This run uses the ASAP7 PDK with modified .lib files. The gates' delay, capacitance and power values were changed, so the results differ from those of the original ASAP7. The other PDK files (.lef, .gds, wire RC) are unchanged.

`src/rtl/param_frame_pkg.sv`:
```
// Shared types and constants for the parameter frame parser and its ack buffer.
// Optional ack path is enabled with PARAM_FRAME_ACK_EN.
package param_frame_pkg;

  typedef enum logic [2:0] {
    ST_IDLE,
    ST_GET_ID,
    ST_GET_VAL,
    ST_GET_SUM,
    ST_LOAD,
    ST_APPLY
  } state_e;

  localparam logic [7:0] HEADER_DEFAULT = 8'hAA;
  localparam logic [7:0] ACK_CODE       = 8'h06;
  localparam logic [7:0] NAK_CODE       = 8'h15;
  localparam logic [7:0] PARAM_ID_IDLE  = 8'h00;

  function automatic logic [7:0] sat_inc8(input logic [7:0] v);
    return (v == 8'hFF) ? v : v + 8'd1;
  endfunction

endpackage

```
`src/rtl/param_frame_ack_tx.sv`:
```
// One-entry ack/nak byte buffer toward the host UART transmitter.
// Only compiled when PARAM_FRAME_ACK_EN is defined.
`ifdef PARAM_FRAME_ACK_EN
module param_frame_ack_tx
  import param_frame_pkg::*;
(
  input  logic       clk,
  input  logic       rst_n,
  input  logic       ok_i,
  input  logic       err_i,
  input  logic       tx_ready_i,
  output logic [7:0] tx_data_o,
  output logic       tx_valid_o
);

  logic       valid_q, valid_d;
  logic [7:0] data_q,  data_d;

  always_comb begin
    valid_d = valid_q;
    data_d  = data_q;
    if (valid_q && tx_ready_i) valid_d = 1'b0;
    // A pending NAK is never replaced by an ACK; an error always lands.
    if (err_i) begin
      valid_d = 1'b1;
      data_d  = NAK_CODE;
    end else if (ok_i && !(valid_d && data_q == NAK_CODE)) begin
      valid_d = 1'b1;
      data_d  = ACK_CODE;
    end
  end

  always_ff @(posedge clk or negedge rst_n) begin
    if (!rst_n) begin
      valid_q <= 1'b0;
      data_q  <= 8'h00;
    end else begin
      valid_q <= valid_d;
      data_q  <= data_d;
    end
  end

  assign tx_data_o  = data_q;
  assign tx_valid_o = valid_q;

endmodule
`endif

```
`src/rtl/param_frame_parser.sv`:
```
// Assembles HEADER/ID/V3..V0/SUM frames from the UART byte stream and presents
// id/value glitch-safely. PARAM_FRAME_ACK_EN adds the tx ack byte port.
module param_frame_parser
  import param_frame_pkg::*;
#(
  parameter logic [7:0]  HEADER         = HEADER_DEFAULT,
  parameter int unsigned TIMEOUT_CYCLES = 1_000_000,
  parameter int unsigned HOLD_CYCLES    = 2
) (
  input  logic        clk,
  input  logic        rst_n,
  input  logic [7:0]  rx_data,
  input  logic        rx_valid,
  output logic [7:0]  parameter_id,
  output logic [31:0] parameter_value,
  output logic        frame_ok,
  output logic        frame_err,
  output logic [7:0]  err_cnt
`ifdef PARAM_FRAME_ACK_EN
  ,
  output logic [7:0]  tx_data,
  output logic        tx_valid,
  input  logic        tx_ready
`endif
);

  localparam int unsigned TO_W = $clog2(TIMEOUT_CYCLES + 1);
  localparam logic [TO_W-1:0] TO_LAST   = TO_W'(TIMEOUT_CYCLES - 1);
  localparam logic [3:0]      HOLD_LAST = 4'(HOLD_CYCLES - 1);

  state_e            state_q, state_d;
  logic [7:0]        id_q, id_d;
  logic [31:0]       shadow_q, shadow_d;
  logic [7:0]        sum_q, sum_d;
  logic [1:0]        bcnt_q, bcnt_d;
  logic [TO_W-1:0]   to_q, to_d;
  logic [3:0]        hold_q, hold_d;
  logic [7:0]        pid_q, pid_d;
  logic [31:0]       pval_q, pval_d;
  logic              ok_q, ok_d;
  logic              err_q, err_d;
  logic [7:0]        ecnt_q, ecnt_d;
  logic              in_frame;

  assign in_frame = (state_q == ST_GET_ID) || (state_q == ST_GET_VAL) || (state_q == ST_GET_SUM);

  always_comb begin
    state_d  = state_q;
    id_d     = id_q;
    shadow_d = shadow_q;
    sum_d    = sum_q;
    bcnt_d   = bcnt_q;
    to_d     = to_q;
    hold_d   = hold_q;
    pid_d    = pid_q;
    pval_d   = pval_q;
    ok_d     = 1'b0;
    err_d    = 1'b0;
    ecnt_d   = ecnt_q;

    // Idle-gap watchdog; a byte on the expiry cycle still counts as received.
    if (in_frame) begin
      if (rx_valid) begin
        to_d = '0;
      end else if (to_q == TO_LAST) begin
        err_d   = 1'b1;
        state_d = ST_IDLE;
      end else begin
        to_d = to_q + TO_W'(1);
      end
    end

    case (state_q)
      ST_IDLE: begin
        if (rx_valid && rx_data == HEADER) begin
          state_d = ST_GET_ID;
          to_d    = '0;
        end
      end
      ST_GET_ID: begin
        if (rx_valid) begin
          id_d    = rx_data;
          sum_d   = rx_data;
          bcnt_d  = 2'd0;
          state_d = ST_GET_VAL;
        end
      end
      ST_GET_VAL: begin
        if (rx_valid) begin
          shadow_d = {shadow_q[23:0], rx_data};
          sum_d    = sum_q + rx_data;
          bcnt_d   = bcnt_q + 2'd1;
          if (bcnt_q == 2'd3) state_d = ST_GET_SUM;
        end
      end
      ST_GET_SUM: begin
        if (rx_valid) begin
          // Value register is written on entry to LOAD so it is stable a cycle before the id.
          if (rx_data == sum_q && id_q != PARAM_ID_IDLE) begin
            pval_d  = shadow_q;
            state_d = ST_LOAD;
          end else begin
            err_d   = 1'b1;
            state_d = ST_IDLE;
          end
        end
      end
      ST_LOAD: begin
        pid_d   = id_q;
        ok_d    = 1'b1;
        hold_d  = HOLD_LAST;
        state_d = ST_APPLY;
      end
      ST_APPLY: begin
        if (hold_q == 4'd0) begin
          pid_d   = PARAM_ID_IDLE;
          state_d = ST_IDLE;
        end else begin
          hold_d = hold_q - 4'd1;
        end
      end
      default: state_d = ST_IDLE;
    endcase

    if ((state_q == ST_LOAD || state_q == ST_APPLY) && rx_valid) err_d = 1'b1;
    if (err_d) ecnt_d = sat_inc8(ecnt_q);
  end

  always_ff @(posedge clk or negedge rst_n) begin
    if (!rst_n) begin
      state_q  <= ST_IDLE;
      id_q     <= PARAM_ID_IDLE;
      shadow_q <= '0;
      sum_q    <= '0;
      bcnt_q   <= '0;
      to_q     <= '0;
      hold_q   <= '0;
      pid_q    <= PARAM_ID_IDLE;
      pval_q   <= '0;
      ok_q     <= 1'b0;
      err_q    <= 1'b0;
      ecnt_q   <= '0;
    end else begin
      state_q  <= state_d;
      id_q     <= id_d;
      shadow_q <= shadow_d;
      sum_q    <= sum_d;
      bcnt_q   <= bcnt_d;
      to_q     <= to_d;
      hold_q   <= hold_d;
      pid_q    <= pid_d;
      pval_q   <= pval_d;
      ok_q     <= ok_d;
      err_q    <= err_d;
      ecnt_q   <= ecnt_d;
    end
  end

  assign parameter_id    = pid_q;
  assign parameter_value = pval_q;
  assign frame_ok        = ok_q;
  assign frame_err       = err_q;
  assign err_cnt         = ecnt_q;

`ifdef PARAM_FRAME_ACK_EN
  param_frame_ack_tx u_ack (
    .clk        (clk),
    .rst_n      (rst_n),
    .ok_i       (ok_d),
    .err_i      (err_d),
    .tx_ready_i (tx_ready),
    .tx_data_o  (tx_data),
    .tx_valid_o (tx_valid)
  );
`endif

endmodule

```
`config.mk`:
```
export PLATFORM = asap7
export DESIGN_NAME = param_frame_parser
export DESIGN_NICKNAME = d
export VERILOG_FILES = /design/src/rtl/param_frame_pkg.sv /design/src/rtl/param_frame_ack_tx.sv /design/src/rtl/param_frame_parser.sv
export SDC_FILE = /design/constraint.sdc
export NUM_CORES = 1
export LEC_CHECK = 0
export BUFFER_PORTS_ARGS = -buffer_cell BUFx3_ASAP7_75t_R
export CORE_MARGIN = 1
export CORE_UTILIZATION = 40
export CORNER = WC
export CTS_BUF_LIST = BUFx4_ASAP7_75t_R
export DETAILED_ROUTE_END_ITERATION = 12
export HOLD_SLACK_MARGIN = 15.0
export MAX_ROUTING_LAYER = M5
export SLEW_MARGIN = 20
export SYNTH_ARGS = -nofsm -noshare
export SYNTH_HDL_FRONTEND = slang
export SYNTH_SLANG_ARGS = --single-unit
export WC_NLDM_LIB_FILES = /design/modified/asap7sc7p5t_AO_RVT_SS_nldm_211120.lib /design/modified/asap7sc7p5t_INVBUF_RVT_SS_nldm_220122.lib /design/modified/asap7sc7p5t_OA_RVT_SS_nldm_211120.lib /design/modified/asap7sc7p5t_SIMPLE_RVT_SS_nldm_211120.lib /design/modified/asap7sc7p5t_SEQ_RVT_SS_nldm_220123.lib
```
`constraint.sdc`:
```
# times in ps, capacitances in fF
create_clock -name clk -period 2290 [get_ports clk]
set_input_delay 458 -clock clk [delete_from_list [all_inputs] [get_ports clk]]
set_output_delay 458 -clock clk [all_outputs]
set_load 10 [all_outputs]
```
`asap7_excerpts/config.mk`:
```
# Excerpt of asap7/config.mk
# The design's config.mk overrides what is set with ?=.
export DONT_USE_CELLS          = *x1p*_ASAP7* *xp*_ASAP7*
export DONT_USE_CELLS          += SDF* ICG*
export IO_PLACER_H             ?= M4
export IO_PLACER_V             ?= M5
export MIN_ROUTING_LAYER       ?= M2
export MIN_CLK_ROUTING_LAYER   ?= M4
export MAX_ROUTING_LAYER       ?= M7
```
`asap7_excerpts/tech.lef`:
```
# Excerpt of asap7/lef/asap7_tech_1x_201209.lef
LAYER M2
  TYPE ROUTING ;
  DIRECTION HORIZONTAL ;
  WIDTH 0.018 ;
  PITCH 0.045 0.036 ;
END M2
LAYER M3
  TYPE ROUTING ;
  DIRECTION VERTICAL ;
  PITCH 0.036 ;
  WIDTH 0.018 ;
END M3
LAYER M4
  TYPE ROUTING ;
  DIRECTION HORIZONTAL ;
  PITCH 0.048 ;
  WIDTH 0.024 ;
END M4
LAYER M5
  TYPE ROUTING ;
  DIRECTION VERTICAL ;
  PITCH 0.048 ;
  WIDTH 0.024 ;
END M5
LAYER M6
  TYPE ROUTING ;
  DIRECTION HORIZONTAL ;
  PITCH 0.064 ;
  WIDTH 0.032 ;
END M6
LAYER M7
  TYPE ROUTING ;
  DIRECTION VERTICAL ;
  PITCH 0.064 ;
  WIDTH 0.032 ;
  TYPE ROUTING ;
  DIRECTION VERTICAL ;
END M7
# Excerpt of asap7/lef/asap7sc7p5t_28_R_1x_220121a.lef
SITE asap7sc7p5t
  CLASS CORE ;
  SIZE 0.054 BY 0.270 ;
END asap7sc7p5t
```
`asap7_excerpts/setRC.tcl`:
```
# Excerpt of asap7/setRC.tcl
# kohm/um and fF/um, for estimates until the routed wires are extracted.
set_layer_rc -layer M2 -resistance 4.62311E-02 -capacitance 1.84542E-01
set_layer_rc -layer M3 -resistance 3.63251E-02 -capacitance 1.53955E-01
set_layer_rc -layer M4 -resistance 2.03083E-02 -capacitance 1.89434E-01
set_layer_rc -layer M5 -resistance 1.93005E-02 -capacitance 1.71593E-01
set_layer_rc -layer M6 -resistance 1.18619E-02 -capacitance 1.76146E-01
set_layer_rc -layer M7 -resistance 1.25311E-02 -capacitance 1.47030E-01
set_wire_rc -signal -resistance 3.23151E-02 -capacitance 1.73323E-01
set_wire_rc -clock -resistance 5.13971E-02 -capacitance 1.44549E-01
```
`asap7_excerpts/modified/cells.lib`:
```
/* modified .lib (not the original values) */
/* An excerpt, not the whole library; the values are the modified ones that the flow read. Cells:
   for some kinds of gate, the type with the most total area after synthesis. It also covers part of
   the worst setup path after layout. Some of that path's arcs have their delay table, with only the
   index points near the path's slews and loads. Of an arc's conditions, only those that set its
   delay on the path are kept. The other tables are samples, cut to their first index points. Units
   and nominal conditions, the same in each file, are given once. Everything else is left out. */
/* /design/modified/asap7sc7p5t_AO_RVT_SS_nldm_211120.lib (modified) */
library (asap7sc7p5t_AO_RVT_SS_nldm_211120) {
  delay_model : table_lookup;
  capacitive_load_unit (1,ff);
  leakage_power_unit : "1pW";
  time_unit : "1ps";
  voltage_unit : "1V";
  input_threshold_pct_fall : 50;
  input_threshold_pct_rise : 50;
  nom_voltage : 0.63;
  output_threshold_pct_fall : 50;
  output_threshold_pct_rise : 50;
  slew_lower_threshold_pct_fall : 10;
  slew_lower_threshold_pct_rise : 10;
  slew_upper_threshold_pct_fall : 90;
  slew_upper_threshold_pct_rise : 90;
  lu_table_template (delay_template_7x7_x1) {
    variable_1 : input_net_transition;
    variable_2 : total_output_net_capacitance;
  }
  cell (AO21x1_ASAP7_75t_R) {
    area : 0.08748;
    pin (Y) {
      direction : output;
      function : "(A1 * A2) + (B)";
      timing () {
        related_pin : "B";
        timing_sense : positive_unate;
        timing_type : combinational;
        when : "(!A1 * A2)";
        cell_fall (delay_template_7x7_x1) {
          index_1 ("40, 80, 160");
          index_2 ("0.72, 1.44, 2.88");
          values ( \
            "55.0543, 61.4976, 72.5608", \
            "64.4963, 71.4067, 82.9406", \
            "78.0778, 85.3496, 97.27" \
          );
        }
      }
    }
    pin (A1) {
      direction : input;
      capacitance : 0.41675;
    }
    pin (A2) {
      direction : input;
      capacitance : 0.427884;
    }
    pin (B) {
      direction : input;
      capacitance : 0.428604;
    }
  }
  cell (AOI21x1_ASAP7_75t_R) {
    area : 0.11664;
    leakage_power () {
      value : 1772.59;
    }
    pin (Y) {
      direction : output;
      function : "(!A1 * !B) + (!A2 * !B)";
      timing () {
        related_pin : "A2";
        timing_sense : negative_unate;
        timing_type : combinational;
        cell_fall (delay_template_7x7_x1) {
          index_1 ("80, 160, 320");
          index_2 ("0.72, 1.44, 2.88");
          values ( \
            "33.9449, 40.9044, 52.7816", \
            "44.6953, 54.148, 69.9139", \
            "59.095, 71.9785, 93.5955" \
          );
        }
      }
    }
    pin (A1) {
      direction : input;
      capacitance : 0.833855;
    }
    pin (A2) {
      direction : input;
      capacitance : 0.717135;
    }
    pin (B) {
      direction : input;
      capacitance : 0.863743;
    }
  }
}
/* /design/modified/asap7sc7p5t_INVBUF_RVT_SS_nldm_220122.lib (modified) */
library (asap7sc7p5t_INVBUF_RVT_SS_nldm_211120) {
  lu_table_template (delay_template_7x7_x1) {
    variable_1 : input_net_transition;
    variable_2 : total_output_net_capacitance;
  }
  cell (BUFx2_ASAP7_75t_R) {
    area : 0.0729;
    leakage_power () {
      value : 1697.31;
    }
    pin (Y) {
      direction : output;
      function : "A";
    }
    pin (A) {
      direction : input;
      capacitance : 0.552085;
    }
  }
  cell (BUFx3_ASAP7_75t_R) {
    area : 0.08748;
    pin (Y) {
      direction : output;
      function : "A";
      timing () {
        related_pin : "A";
        timing_sense : positive_unate;
        timing_type : combinational;
        cell_fall (delay_template_7x7_x1) {
          index_1 ("5, 10, 20");
          index_2 ("5.76, 11.52, 23.04");
          values ( \
            "60.2558, 78.0021, 111.716", \
            "63.1167, 80.9031, 114.616", \
            "69.6521, 87.4534, 121.193" \
          );
        }
      }
    }
    pin (A) {
      direction : input;
      capacitance : 0.640601;
    }
  }
  cell (INVx1_ASAP7_75t_R) {
    area : 0.04374;
    leakage_power () {
      value : 891.019;
    }
    pin (Y) {
      direction : output;
      function : "!A";
      timing () {
        related_pin : "A";
        timing_sense : negative_unate;
        timing_type : combinational;
        cell_rise (delay_template_7x7_x1) {
          index_1 ("20, 40, 80");
          index_2 ("2.88, 5.76, 11.52");
          values ( \
            "46.0255, 74.8943, 132.643", \
            "57.9421, 86.8945, 144.467", \
            "78.3807, 110.745, 168.497" \
          );
        }
      }
    }
    pin (A) {
      direction : input;
      capacitance : 0.54404;
    }
  }
}
/* /design/modified/asap7sc7p5t_OA_RVT_SS_nldm_211120.lib (modified) */
library (asap7sc7p5t_OA_RVT_SS_nldm_211120) {
  lu_table_template (delay_template_7x7_x1) {
    variable_1 : input_net_transition;
    variable_2 : total_output_net_capacitance;
  }
  power_lut_template (power_template_7x7_x1) {
    variable_1 : input_transition_time;
    variable_2 : total_output_net_capacitance;
  }
  cell (OA21x2_ASAP7_75t_R) {
    area : 0.10206;
    leakage_power () {
      value : 4766.75;
    }
    pin (Y) {
      direction : output;
      function : "(A1 * B) + (A2 * B)";
      timing () {
        related_pin : "A2";
        timing_sense : positive_unate;
        timing_type : combinational;
        cell_fall (delay_template_7x7_x1) {
          index_1 ("20, 40, 80");
          index_2 ("1.44, 2.88, 5.76");
          values ( \
            "37.4299, 42.3582, 50.4332", \
            "43.1978, 48.1013, 55.9533", \
            "52.8514, 57.9392, 66.2482" \
          );
        }
      }
      internal_power () {
        related_pin : "B";
        when : "(!A1 * A2)";
        rise_power (power_template_7x7_x1) {
          index_1 ("5, 10");
          index_2 ("1.44, 2.88");
          values ( \
            "0.205104, 0.214114", \
            "0.202235, 0.210927" \
          );
        }
      }
    }
    pin (A1) {
      direction : input;
      capacitance : 0.507875;
    }
    pin (A2) {
      direction : input;
      capacitance : 0.537495;
    }
    pin (B) {
      direction : input;
      capacitance : 0.526292;
    }
  }
}
/* /design/modified/asap7sc7p5t_SIMPLE_RVT_SS_nldm_211120.lib (modified) */
library (asap7sc7p5t_SIMPLE_RVT_SS_nldm_211120) {
  lu_table_template (delay_template_7x7_x1) {
    variable_1 : input_net_transition;
    variable_2 : total_output_net_capacitance;
  }
  power_lut_template (power_template_7x7_x1) {
    variable_1 : input_transition_time;
    variable_2 : total_output_net_capacitance;
  }
  cell (AND2x2_ASAP7_75t_R) {
    area : 0.08748;
    leakage_power () {
      value : 2484.31;
    }
    pin (Y) {
      direction : output;
      function : "(A * B)";
      timing () {
        related_pin : "A";
        timing_sense : positive_unate;
        timing_type : combinational;
        cell_rise (delay_template_7x7_x1) {
          index_1 ("5, 10, 20");
          index_2 ("1.44, 2.88");
          values ( \
            "35.6978, 42.8556", \
            "37.4967, 44.651", \
            "40.8014, 47.9334" \
          );
        }
      }
    }
    pin (A) {
      direction : input;
      capacitance : 0.438546;
    }
    pin (B) {
      direction : input;
      capacitance : 0.48058;
    }
  }
  cell (FAx1_ASAP7_75t_R) {
    area : 0.20412;
    leakage_power () {
      value : 5374.51;
    }
    pin (CON) {
      direction : output;
      function : "(!A * !B) + (!A * !CI) + (!B * !CI)";
    }
    pin (SN) {
      direction : output;
      function : "(A * B * !CI) + (A * !B * CI) + (!A * B * CI) + (!A * !B * !CI)";
    }
    pin (A) {
      direction : input;
      capacitance : 1.32832;
    }
    pin (B) {
      direction : input;
      capacitance : 1.45342;
    }
    pin (CI) {
      direction : input;
      capacitance : 1.10292;
    }
  }
  cell (MAJx2_ASAP7_75t_R) {
    area : 0.13122;
    pin (Y) {
      direction : output;
      function : "(A * B) + (A * C) + (B * C)";
      timing () {
        related_pin : "C";
        timing_sense : positive_unate;
        timing_type : combinational;
        when : "(A * !B)";
        cell_rise (delay_template_7x7_x1) {
          index_1 ("20, 40, 80, 160, 320");
          index_2 ("1.44, 2.88, 5.76, 11.52");
          values ( \
            "66.9331, 77.4442, 95.6682, 129.703", \
            "76.4552, 86.9075, 105.085, 139.101", \
            "91.8707, 102.629, 121.106, 155.293", \
            "114.21, 125.543, 144.497, 178.76", \
            "144.685, 156.93, 176.782, 211.707" \
          );
        }
      }
      timing () {
        related_pin : "C";
        timing_sense : positive_unate;
        timing_type : combinational;
        when : "(!A * B)";
        cell_rise (delay_template_7x7_x1) {
          index_1 ("20, 40, 80, 160, 320");
          index_2 ("1.44, 2.88, 5.76");
          values ( \
            "66.5241, 77.0973, 95.4772", \
            "75.6851, 86.2542, 104.556", \
            "90.9596, 101.696, 120.251", \
            "113.71, 124.948, 143.937", \
            "145.672, 157.947, 177.475" \
          );
        }
      }
    }
    pin (A) {
      direction : input;
      capacitance : 0.439145;
    }
    pin (B) {
      direction : input;
      capacitance : 0.826522;
    }
    pin (C) {
      direction : input;
      capacitance : 0.697271;
    }
  }
  cell (NAND2x1_ASAP7_75t_R) {
    area : 0.08748;
    leakage_power () {
      value : 1030.1;
    }
    pin (Y) {
      direction : output;
      function : "(!A) + (!B)";
      timing () {
        related_pin : "A";
        timing_sense : negative_unate;
        timing_type : combinational;
        cell_rise (delay_template_7x7_x1) {
          index_1 ("5, 10, 20");
          index_2 ("0.72, 1.44, 2.88");
          values ( \
            "14.6433, 19.2865, 28.3773", \
            "16.2518, 20.9348, 30.0633", \
            "19.7125, 24.3672, 33.4959" \
          );
        }
      }
      internal_power () {
        related_pin : "B";
        rise_power (power_template_7x7_x1) {
          index_1 ("5, 10");
          index_2 ("0.72, 1.44, 2.88");
          values ( \
            "0.291088, 0.300193, 0.306816", \
            "0.279133, 0.290533, 0.298429" \
          );
        }
      }
    }
    pin (A) {
      direction : input;
      capacitance : 0.887903;
    }
    pin (B) {
      direction : input;
      capacitance : 0.887466;
    }
  }
  cell (NOR2x1_ASAP7_75t_R) {
    area : 0.08748;
    leakage_power () {
      value : 2272.25;
    }
    pin (Y) {
      direction : output;
      function : "(!A * !B)";
      timing () {
        related_pin : "A";
        timing_sense : negative_unate;
        timing_type : combinational;
        cell_fall (delay_template_7x7_x1) {
          index_1 ("20, 40, 80");
          index_2 ("0.72, 1.44, 2.88");
          values ( \
            "30.4601, 36.9565, 49.4436", \
            "41.4027, 49.6036, 62.9304", \
            "57.019, 68.0412, 86.0935" \
          );
        }
      }
    }
    pin (A) {
      direction : input;
      capacitance : 0.949607;
    }
    pin (B) {
      direction : input;
      capacitance : 0.965211;
    }
  }
  cell (OR3x1_ASAP7_75t_R) {
    area : 0.08748;
    leakage_power () {
      value : 1057.53;
    }
    pin (Y) {
      direction : output;
      function : "(A) + (B) + (C)";
      timing () {
        related_pin : "A";
        timing_sense : positive_unate;
        timing_type : combinational;
        cell_rise (delay_template_7x7_x1) {
          index_1 ("5, 10");
          index_2 ("0.72, 1.44");
          values ( \
            "32.5339, 40.7758", \
            "35.4832, 43.7658" \
          );
        }
      }
    }
    pin (A) {
      direction : input;
      capacitance : 0.450327;
    }
    pin (B) {
      direction : input;
      capacitance : 0.41894;
    }
    pin (C) {
      direction : input;
      capacitance : 0.419368;
    }
  }
  cell (TIEHIx1_ASAP7_75t_R) {
    area : 0.04374;
    leakage_power () {
      value : 2.03134;
    }
    pin (H) {
      direction : output;
      function : "1";
    }
  }
  cell (XNOR2x2_ASAP7_75t_R) {
    area : 0.16038;
    leakage_power () {
      value : 5575.93;
    }
    pin (Y) {
      direction : output;
      function : "(A * B) + (!A * !B)";
      timing () {
        related_pin : "A";
        timing_sense : positive_unate;
        timing_type : combinational;
        when : "B";
        cell_rise (delay_template_7x7_x1) {
          index_1 ("5, 10");
          index_2 ("1.44, 2.88, 5.76");
          values ( \
            "55.1063, 65.2762, 82.848", \
            "57.3932, 67.5667, 85.1402" \
          );
        }
      }
    }
    pin (A) {
      direction : input;
      capacitance : 0.983388;
    }
    pin (B) {
      direction : input;
      capacitance : 0.936082;
    }
  }
}
/* /design/modified/asap7sc7p5t_SEQ_RVT_SS_nldm_220123.lib (modified) */
library (asap7sc7p5t_SEQ_RVT_SS_nldm_220123) {
  lu_table_template (delay_template_7x7) {
    variable_1 : input_net_transition;
    variable_2 : total_output_net_capacitance;
  }
  power_lut_template (passive_power_template_7x1) {
    variable_1 : input_transition_time;
  }
  cell (DFFASRHQNx1_ASAP7_75t_R) {
    area : 0.37908;
    leakage_power () {
      value : 3844.21;
    }
    pin (QN) {
      direction : output;
      function : "IQN";
      timing () {
        related_pin : "CLK";
        timing_sense : non_unate;
        timing_type : rising_edge;
        cell_rise (delay_template_7x7) {
          index_1 ("5, 10");
          index_2 ("0.72, 1.44, 2.88");
          values ( \
            "101.805, 112.782, 130.983", \
            "104.292, 115.288, 133.484" \
          );
        }
      }
    }
    pin (CLK) {
      direction : input;
      capacitance : 0.47738;
      internal_power () {
        when : "(!D * !RESETN * !SETN * !QN)";
        rise_power (passive_power_template_7x1) {
          index_1 ("5, 10");
          values ( \
            "0.218636, 0.217017" \
          );
        }
      }
    }
    pin (D) {
      direction : input;
      capacitance : 0.580592;
    }
    pin (RESETN) {
      direction : input;
      capacitance : 0.774428;
    }
    pin (SETN) {
      direction : input;
      capacitance : 1.12905;
    }
    ff (IQN,IQNN) {
      clear : "!SETN";
      clocked_on : "CLK";
      next_state : "!D";
      preset : "!RESETN";
    }
  }
}
```
# results with the modified .lib
# Word-level counts from Yosys, hierarchy flattened

Cells that the tools add are included.

Add/subtract/negate cells: 5
Equality and inequality tests: 14
Multiplexer cells: 34
Bitwise gates (word level): 1
Reductions and logical operators: 18

Operators by type and width:

| cell                                                | number |
|---|---|
| 2-to-1 mux 20 bit                                   | 5 |
| one-hot mux 8 bit (2 select lines)                  | 2 |
| 2-to-1 mux 3 bit                                    | 10 |
| 2-to-1 mux 8 bit                                    | 3 |
| adder 20 x 1 -> 20 bit, second input constant       | 1 |
| equality test 20 bit, second input constant         | 1 |
| one-hot mux 3 bit (6 select lines)                  | 1 |
| equality test 8 bit, second input constant          | 2 |
| AND reduction 2 bit                                 | 5 |
| adder 8 x 1 -> 8 bit, second input constant         | 1 |
| adder 8 bit                                         | 1 |
| equality test 8 bit                                 | 1 |
| 2-to-1 mux 1 bit                                    | 8 |
| inequality test 2 bit, second input constant        | 4 |
| one-hot mux 4 bit (2 select lines)                  | 1 |
| nonzero test 8 bit                                  | 1 |
| equality test 3 x 2 -> 1 bit, second input constant | 2 |
| equality test 3 bit, second input constant          | 2 |
| AND reduction 3 bit                                 | 2 |
| logical NOT 4 bit                                   | 1 |
| 2-to-1 mux 2 bit                                    | 2 |
| 2-to-1 mux 4 bit                                    | 1 |
| one-hot mux 2 bit (2 select lines)                  | 1 |
| nonzero test 2 bit                                  | 2 |
| other kinds (8)                                     | 12 |

Register bits: 127
Bits of input ports: 11
Output and inout bits: 50
Word-level logic and storage cells: 84

# Logic depth before layout (Yosys ltp)

Depth in word-level cells: 9
Gate-level depth with buffers: 12
Depth with buffers taken out: 10

# Least setup slack after synthesis

OpenSTA, ideal clock, no wires.

Path kind: input port to flip-flop
Start point: in rx_data[2]
End point: reg sum_q[6]
Setup time: 54.3 ps
Data arrival time: 1237.5 ps
Data required time: 2235.7 ps
Path slack: 998.2 ps
Cell stages on the path: 12
Buffers on the path: 2
Cells stage by stage: BUFx2 > INVx1 > AOI21x1 > AO222x2 > BUFx2 > FAx1 > MAJx2 > MAJx2 > NOR2x1 > AO21x1 > OA21x2 > AOI21x1

Longest elaborated chain between the ends: 3

Ends and longest elaborated chain:

| what                               | line                      | text |
|---|---|---|
| from (decl)                        | param_frame_parser.sv:12  | `input logic [7:0] rx_data,` |
| adder 8 bit                        | param_frame_parser.sv:91  | `sum_d = sum_q + rx_data;` |
| 2-to-1 mux 8 bit                   | param_frame_parser.sv:89  | `if (rx_valid) begin` |
| one-hot mux 8 bit (2 select lines) | param_frame_parser.sv:73  | `case (state_q)` |
| to (signal assigned)               | param_frame_parser.sv:147 | `sum_q <= sum_d;` |
| to (decl)                          | param_frame_parser.sv:34  | `logic [7:0] sum_q, sum_d;` |

Every way passes these cells. The select of a mux whose other input is x is not followed.
A chain may end at the register's enable or synchronous reset.

# Worst setup path in the final report

Ends and elaborated chain as after synthesis.

# Use of the excerpt's cells after synthesis

Instances and area:

| library cell     | number | total area (µm²) |
|---|---|---|
| DFFASRHQNx1      | 127    | 48.143 |
| NAND2x1          | 54     | 4.724 |
| OA21x2           | 40     | 4.082 |
| BUFx2            | 55     | 4.010 |
| AOI21x1          | 32     | 3.732 |
| INVx1            | 80     | 3.499 |
| AO21x1           | 35     | 3.062 |
| AND2x2           | 33     | 2.887 |
| NOR2x1           | 29     | 2.537 |
| XNOR2x2          | 14     | 2.245 |
| OR3x1            | 18     | 1.575 |
| FAx1             | 2      | 0.408 |
| MAJx2            | 3      | 0.394 |
| BUFx3            | 1      | 0.087 |
| TIEHIx1          | 1      | 0.044 |
| other types (33) | 119    | 14.201 |
| total            | 643    | 95.630 |

# Cell delays on the worst setup path of the routed design

With extracted wires. A load is pins plus wire; the timer also models wire resistance, so a delay can differ from the table's value at that load.

Path kind: input port to flip-flop
Arrival at the input port: 458.0 ps

Arcs:

| library cell | arc       | edges        | wire delay to the input (ps) | input transition (ps) | fanout | output load (fF) | arc delay (ps) | arrival at the output (ps) |
|---|---|---|---|---|---|---|---|---|
| BUFx3        | A -> Y    | fall -> fall | 0.1                          | 0.2                   | 11     | 7.81             | 63.0           | 521.1 |
| INVx1        | A -> Y    | fall -> rise | 0.8                          | 61.8                  | 4      | 2.92             | 69.4           | 591.3 |
| AOI21x1      | A2 -> Y   | rise -> fall | 0.2                          | 87.6                  | 2      | 1.11             | 38.9           | 630.4 |
| AO222x2      | C1 -> Y   | fall -> fall | 0.1                          | 56.6                  | 1      | 1.24             | 101.5          | 732.0 |
| FAx1         | CI -> CON | fall -> rise | 0.1                          | 33.1                  | 4      | 3.15             | 121.0          | 853.1 |
| MAJx2        | C -> Y    | rise -> rise | 0.4                          | 221.7                 | 1      | 0.83             | 121.1          | 974.6 |
| MAJx2        | C -> Y    | rise -> rise | 0.1                          | 36.9                  | 4      | 3.39             | 88.5           | 1063.2 |
| NOR2x1       | A -> Y    | rise -> fall | 0.3                          | 65.4                  | 1      | 0.84             | 53.0           | 1116.4 |
| AO21x1       | B -> Y    | fall -> fall | 0.1                          | 49.2                  | 1      | 0.59             | 56.0           | 1172.6 |
| OA21x2       | A2 -> Y   | fall -> fall | 0.0                          | 22.6                  | 1      | 0.88             | 36.3           | 1208.9 |
| AOI21x1      | B -> Y    | fall -> rise | 0.0                          | 18.6                  | 1      | 0.77             | 26.9           | 1235.8 |

Data arrival time: 1235.9 ps
Data required time: 2454.8 ps
Path slack: 1218.9 ps

# results with the modified .lib
==> results.yml <==
sta:
  fin_crit_ps: 1071
  clock_skew_ps: 14.91
  finalCritPeriodShare: 0.4677
  finalSetupViolations: 0
  max_freq_ghz: 0.9336
  hold_viol_final: 0
  rsz0062_at_grt: "no"
  worst_pin_slew_ps: 231.9
  setup_tns_ps: 0
  max_slew_margin: 0.2754
  slew_violations: 0
critical_path:
  worstPathArrival_ps: 1236
  crit_slowest_cell: "MAJx2"
  crit_fanout: 11
  critical_path.max_stage_delay_ps: 121
  crit_chain: "BUFx3, INVx1, AOI21x1, AO222x2, FAx1, MAJx2, MAJx2, NOR2x1, AO21x1, OA21x2, AOI21x1"
  worstSetupPathType: "primary input to flip-flop"
  reg2reg_depth: 6
  required_ps: 2455
  startpoint_type: "primary input"
  end_kind: "flip-flop"
cells_and_area:
  drive_gt1_frac: 0.2841
  final_cell_mix: "DFFASRHQNx1 (127), TIEHIx1 (127), INVx1 (81)"
  nets: 816
  fin_util: 0.4720
  final_cell_area_um2: 109.8
  n_antenna_cell: 0
  synthToLayoutAreaGrowth_pct: 14.85
floorplanning:
  start_util: 0.4110
  die_y_um: 17.46
  fp.dieW_um: 17.46
  dieArea_um2: 304.9
  num_io_pins: 61
  rows: 56
  coreArea_um2: 232.7
drt:
  drt_iter0_drc: 198
  wl_m2_um: 673
  dr_wl_m3_um: 847
  routed.top_layer: "M5"
  first_pass_iters: 4
  vias: 6035
  drc: 0
  vias_per_cell: 6.524
  ant_nets: 0
  routedWlPerCell_um: 1.814
  wl_m4_um: 112
  wirelength_um: 1678
yosys:
  synth_ff_type: "DFFASRHQNx1"
  yosys_register_bits: 127
  ys_types: 48
  yosysWarnings: 1
  synth_cells: 643
  netlist_area_um2: 95.63
  syn_avg_cell_area_um2: 0.1487
  ys_seq_area_frac: 0.5034
  async_flop_share: 1.000
pwr:
  leakage_nw: 1343
  clkPwrFrac: 0.186
  seqPwrFrac: 0.391
  combPwrFrac: 0.423
  swShare: 0.3553
  p_per_area_nw_per_um2: 1724
  p_switching_w: 0.00006727
  intPower_w: 0.0001207
  vdd_drop_max_v: 0.0004900
clock_network:
  path_clk_slew_ps: 62
  postCtsSetupRepairBufs: 0
  cts_buffers: 17
  h-tree-depth: 4
  cts_tree: "built"
  clock-sinks: 127
  clk_latency_ps: 218
  cts.path.max_buffers: 2
  cts_resized: 0
  cts_root_buf: "BUFx4"
  cts_hold_buffers: 0
global_routing:
  grt_pass1_vias: 5762
  grt_pass1_wl_um: 2796
  grt_util_all_layers: 0.09101
  grt_max_degree: 46
  grt-ovfl-total: 0
outcome:
  outcome: "finished clean"
placed_design:
  portBuffers: 60
  dp_hpwl_um: 1221
  place_area_um2: 107.1
  gp_congestion: 0.6257
run:
  max_cap_viol_count: 0
worst_hold_path:
  whs_path_depth: 1
  min_path_type: "flip-flop to flip-flop"
-- area by class of cell --
cell class,count,area [um2]
flip-flops and latches,127,48.14
fillers,1172,122.9
repair buffers,73,7.217
tie cells,127,5.555
clock inverters,12,0.8311
clock buffers,17,1.735
multi-input cells,376,39.53
inverters,81,3.558
well taps,112,3.266
-- cells by family (layout without fill, tap and decap cells) --
family	count (synthesis)	count (layout)	synth area share
simple gates	206	206	0.1996
compound gates	144	144	0.1700
buf+inv	139	183	0.08279
flops	127	127	0.5034
xor+xnor	21	21	0.03537
fa+ha+maj	5	5	0.008385
other cells	1	127	0.0004574
-- routing by layer --
layer | vias to the layer above | track usage
M1 | 2289 | -
M2 | 3431 | 0.1624
M3 | 267 | 0.1399
M4 | 48 | 0.02086
M5 | 0 | 0.01971
M6 | 0 | -
M7 | - | -
-- cell usage after synthesis (2+ instances only) --
cell type / n / area share
AND2x2: 33 / 0.030
AND3x1: 23 / 0.021
AND3x2: 2 / 0.0021
AND4x1: 14 / 0.015
AND5x1: 3 / 0.0037
AO21x1: 35 / 0.032
AO221x1: 2 / 0.0030
AO222x2: 2 / 0.0037
AOI21x1: 32 / 0.039
BUFx2: 55 / 0.042
DFFASRHQNx1: 127 / 0.50
FAx1: 2 / 0.0043
INVx1: 80 / 0.037
MAJx2: 3 / 0.0041
NAND2x1: 54 / 0.049
NOR2x1: 29 / 0.027
NOR3x1: 2 / 0.0034
OA211x2: 7 / 0.0085
OA21x2: 40 / 0.043
OA22x2: 3 / 0.0046
OA31x2: 2 / 0.0046
OAI21x1: 6 / 0.0073
OAI22x1: 9 / 0.014
OR2x2: 7 / 0.0064
OR3x1: 18 / 0.016
OR4x1: 9 / 0.0096
OR4x2: 3 / 0.0037
OR5x1: 3 / 0.0037
XNOR2x2: 14 / 0.023
XOR2x2: 6 / 0.010
-- worst max-delay path, delay by kind of cell --
kind / cells / cell delay, ps
AOI/OAI and AO/OA: 5 / 260
and+or+nand+nor: 1 / 53
adders and majority gates: 3 / 331
buffers and inverters: 2 / 132
-- per-stage QoR --
step	hold WS (ps)	worst slack [ps]	total power, W	std cells
global route	110.5	1214	0.0001967	925
CTS	107.3	1238	0.0001904	923
global placement	107.7	1031	0.0001535	890
floorplan	104.4	998.2	0.0001504	769
detailed placement	109.0	1006	0.0001556	894
finish	106.8	1219	0.0001894	925
-- flip-flops by register name, indices dropped and copies added (netlist names) --
name             count
err_cnt              8
frame_err            1
parameter_value     32
id_q                 8
state_q              3
bcnt_q               2
to_q                20
hold_q               4
shadow_q            32
sum_q                8
frame_ok             1
parameter_id         8
-- power by group through the flow --
stage / sequential [W] / combinational (W) / clock [W]
floorplan: 0.0000728 / 0.0000776 / 0
global placement: 0.0000753 / 0.0000782 / 0
detailed placement: 0.0000757 / 0.0000800 / 0
CTS: 0.0000743 / 0.0000802 / 0.0000359
global route: 0.0000754 / 0.0000836 / 0.0000377
finish: 0.0000741 / 0.0000801 / 0.0000352
-- worst paths after layout --
| path | to | startpoint | slack [ps] |
|---|---|---|---|
| setup / recovery | sum_q[6] | rx_data[2] | 1219 |
| min in group asynchronous | parameter_value[13] | rst_n | 222 |
| hold / removal | parameter_id[3] | parameter_id[3] | 107 |
| hold reg to reg | parameter_id[3] | parameter_id[3] | 107 |
| setup reg to reg | parameter_value[26] | sum_q[6] | 1350 |
| max in group asynchronous | to_q[3] | rst_n | 1720 |
Note: power is estimated with default switching activity, not from simulation.
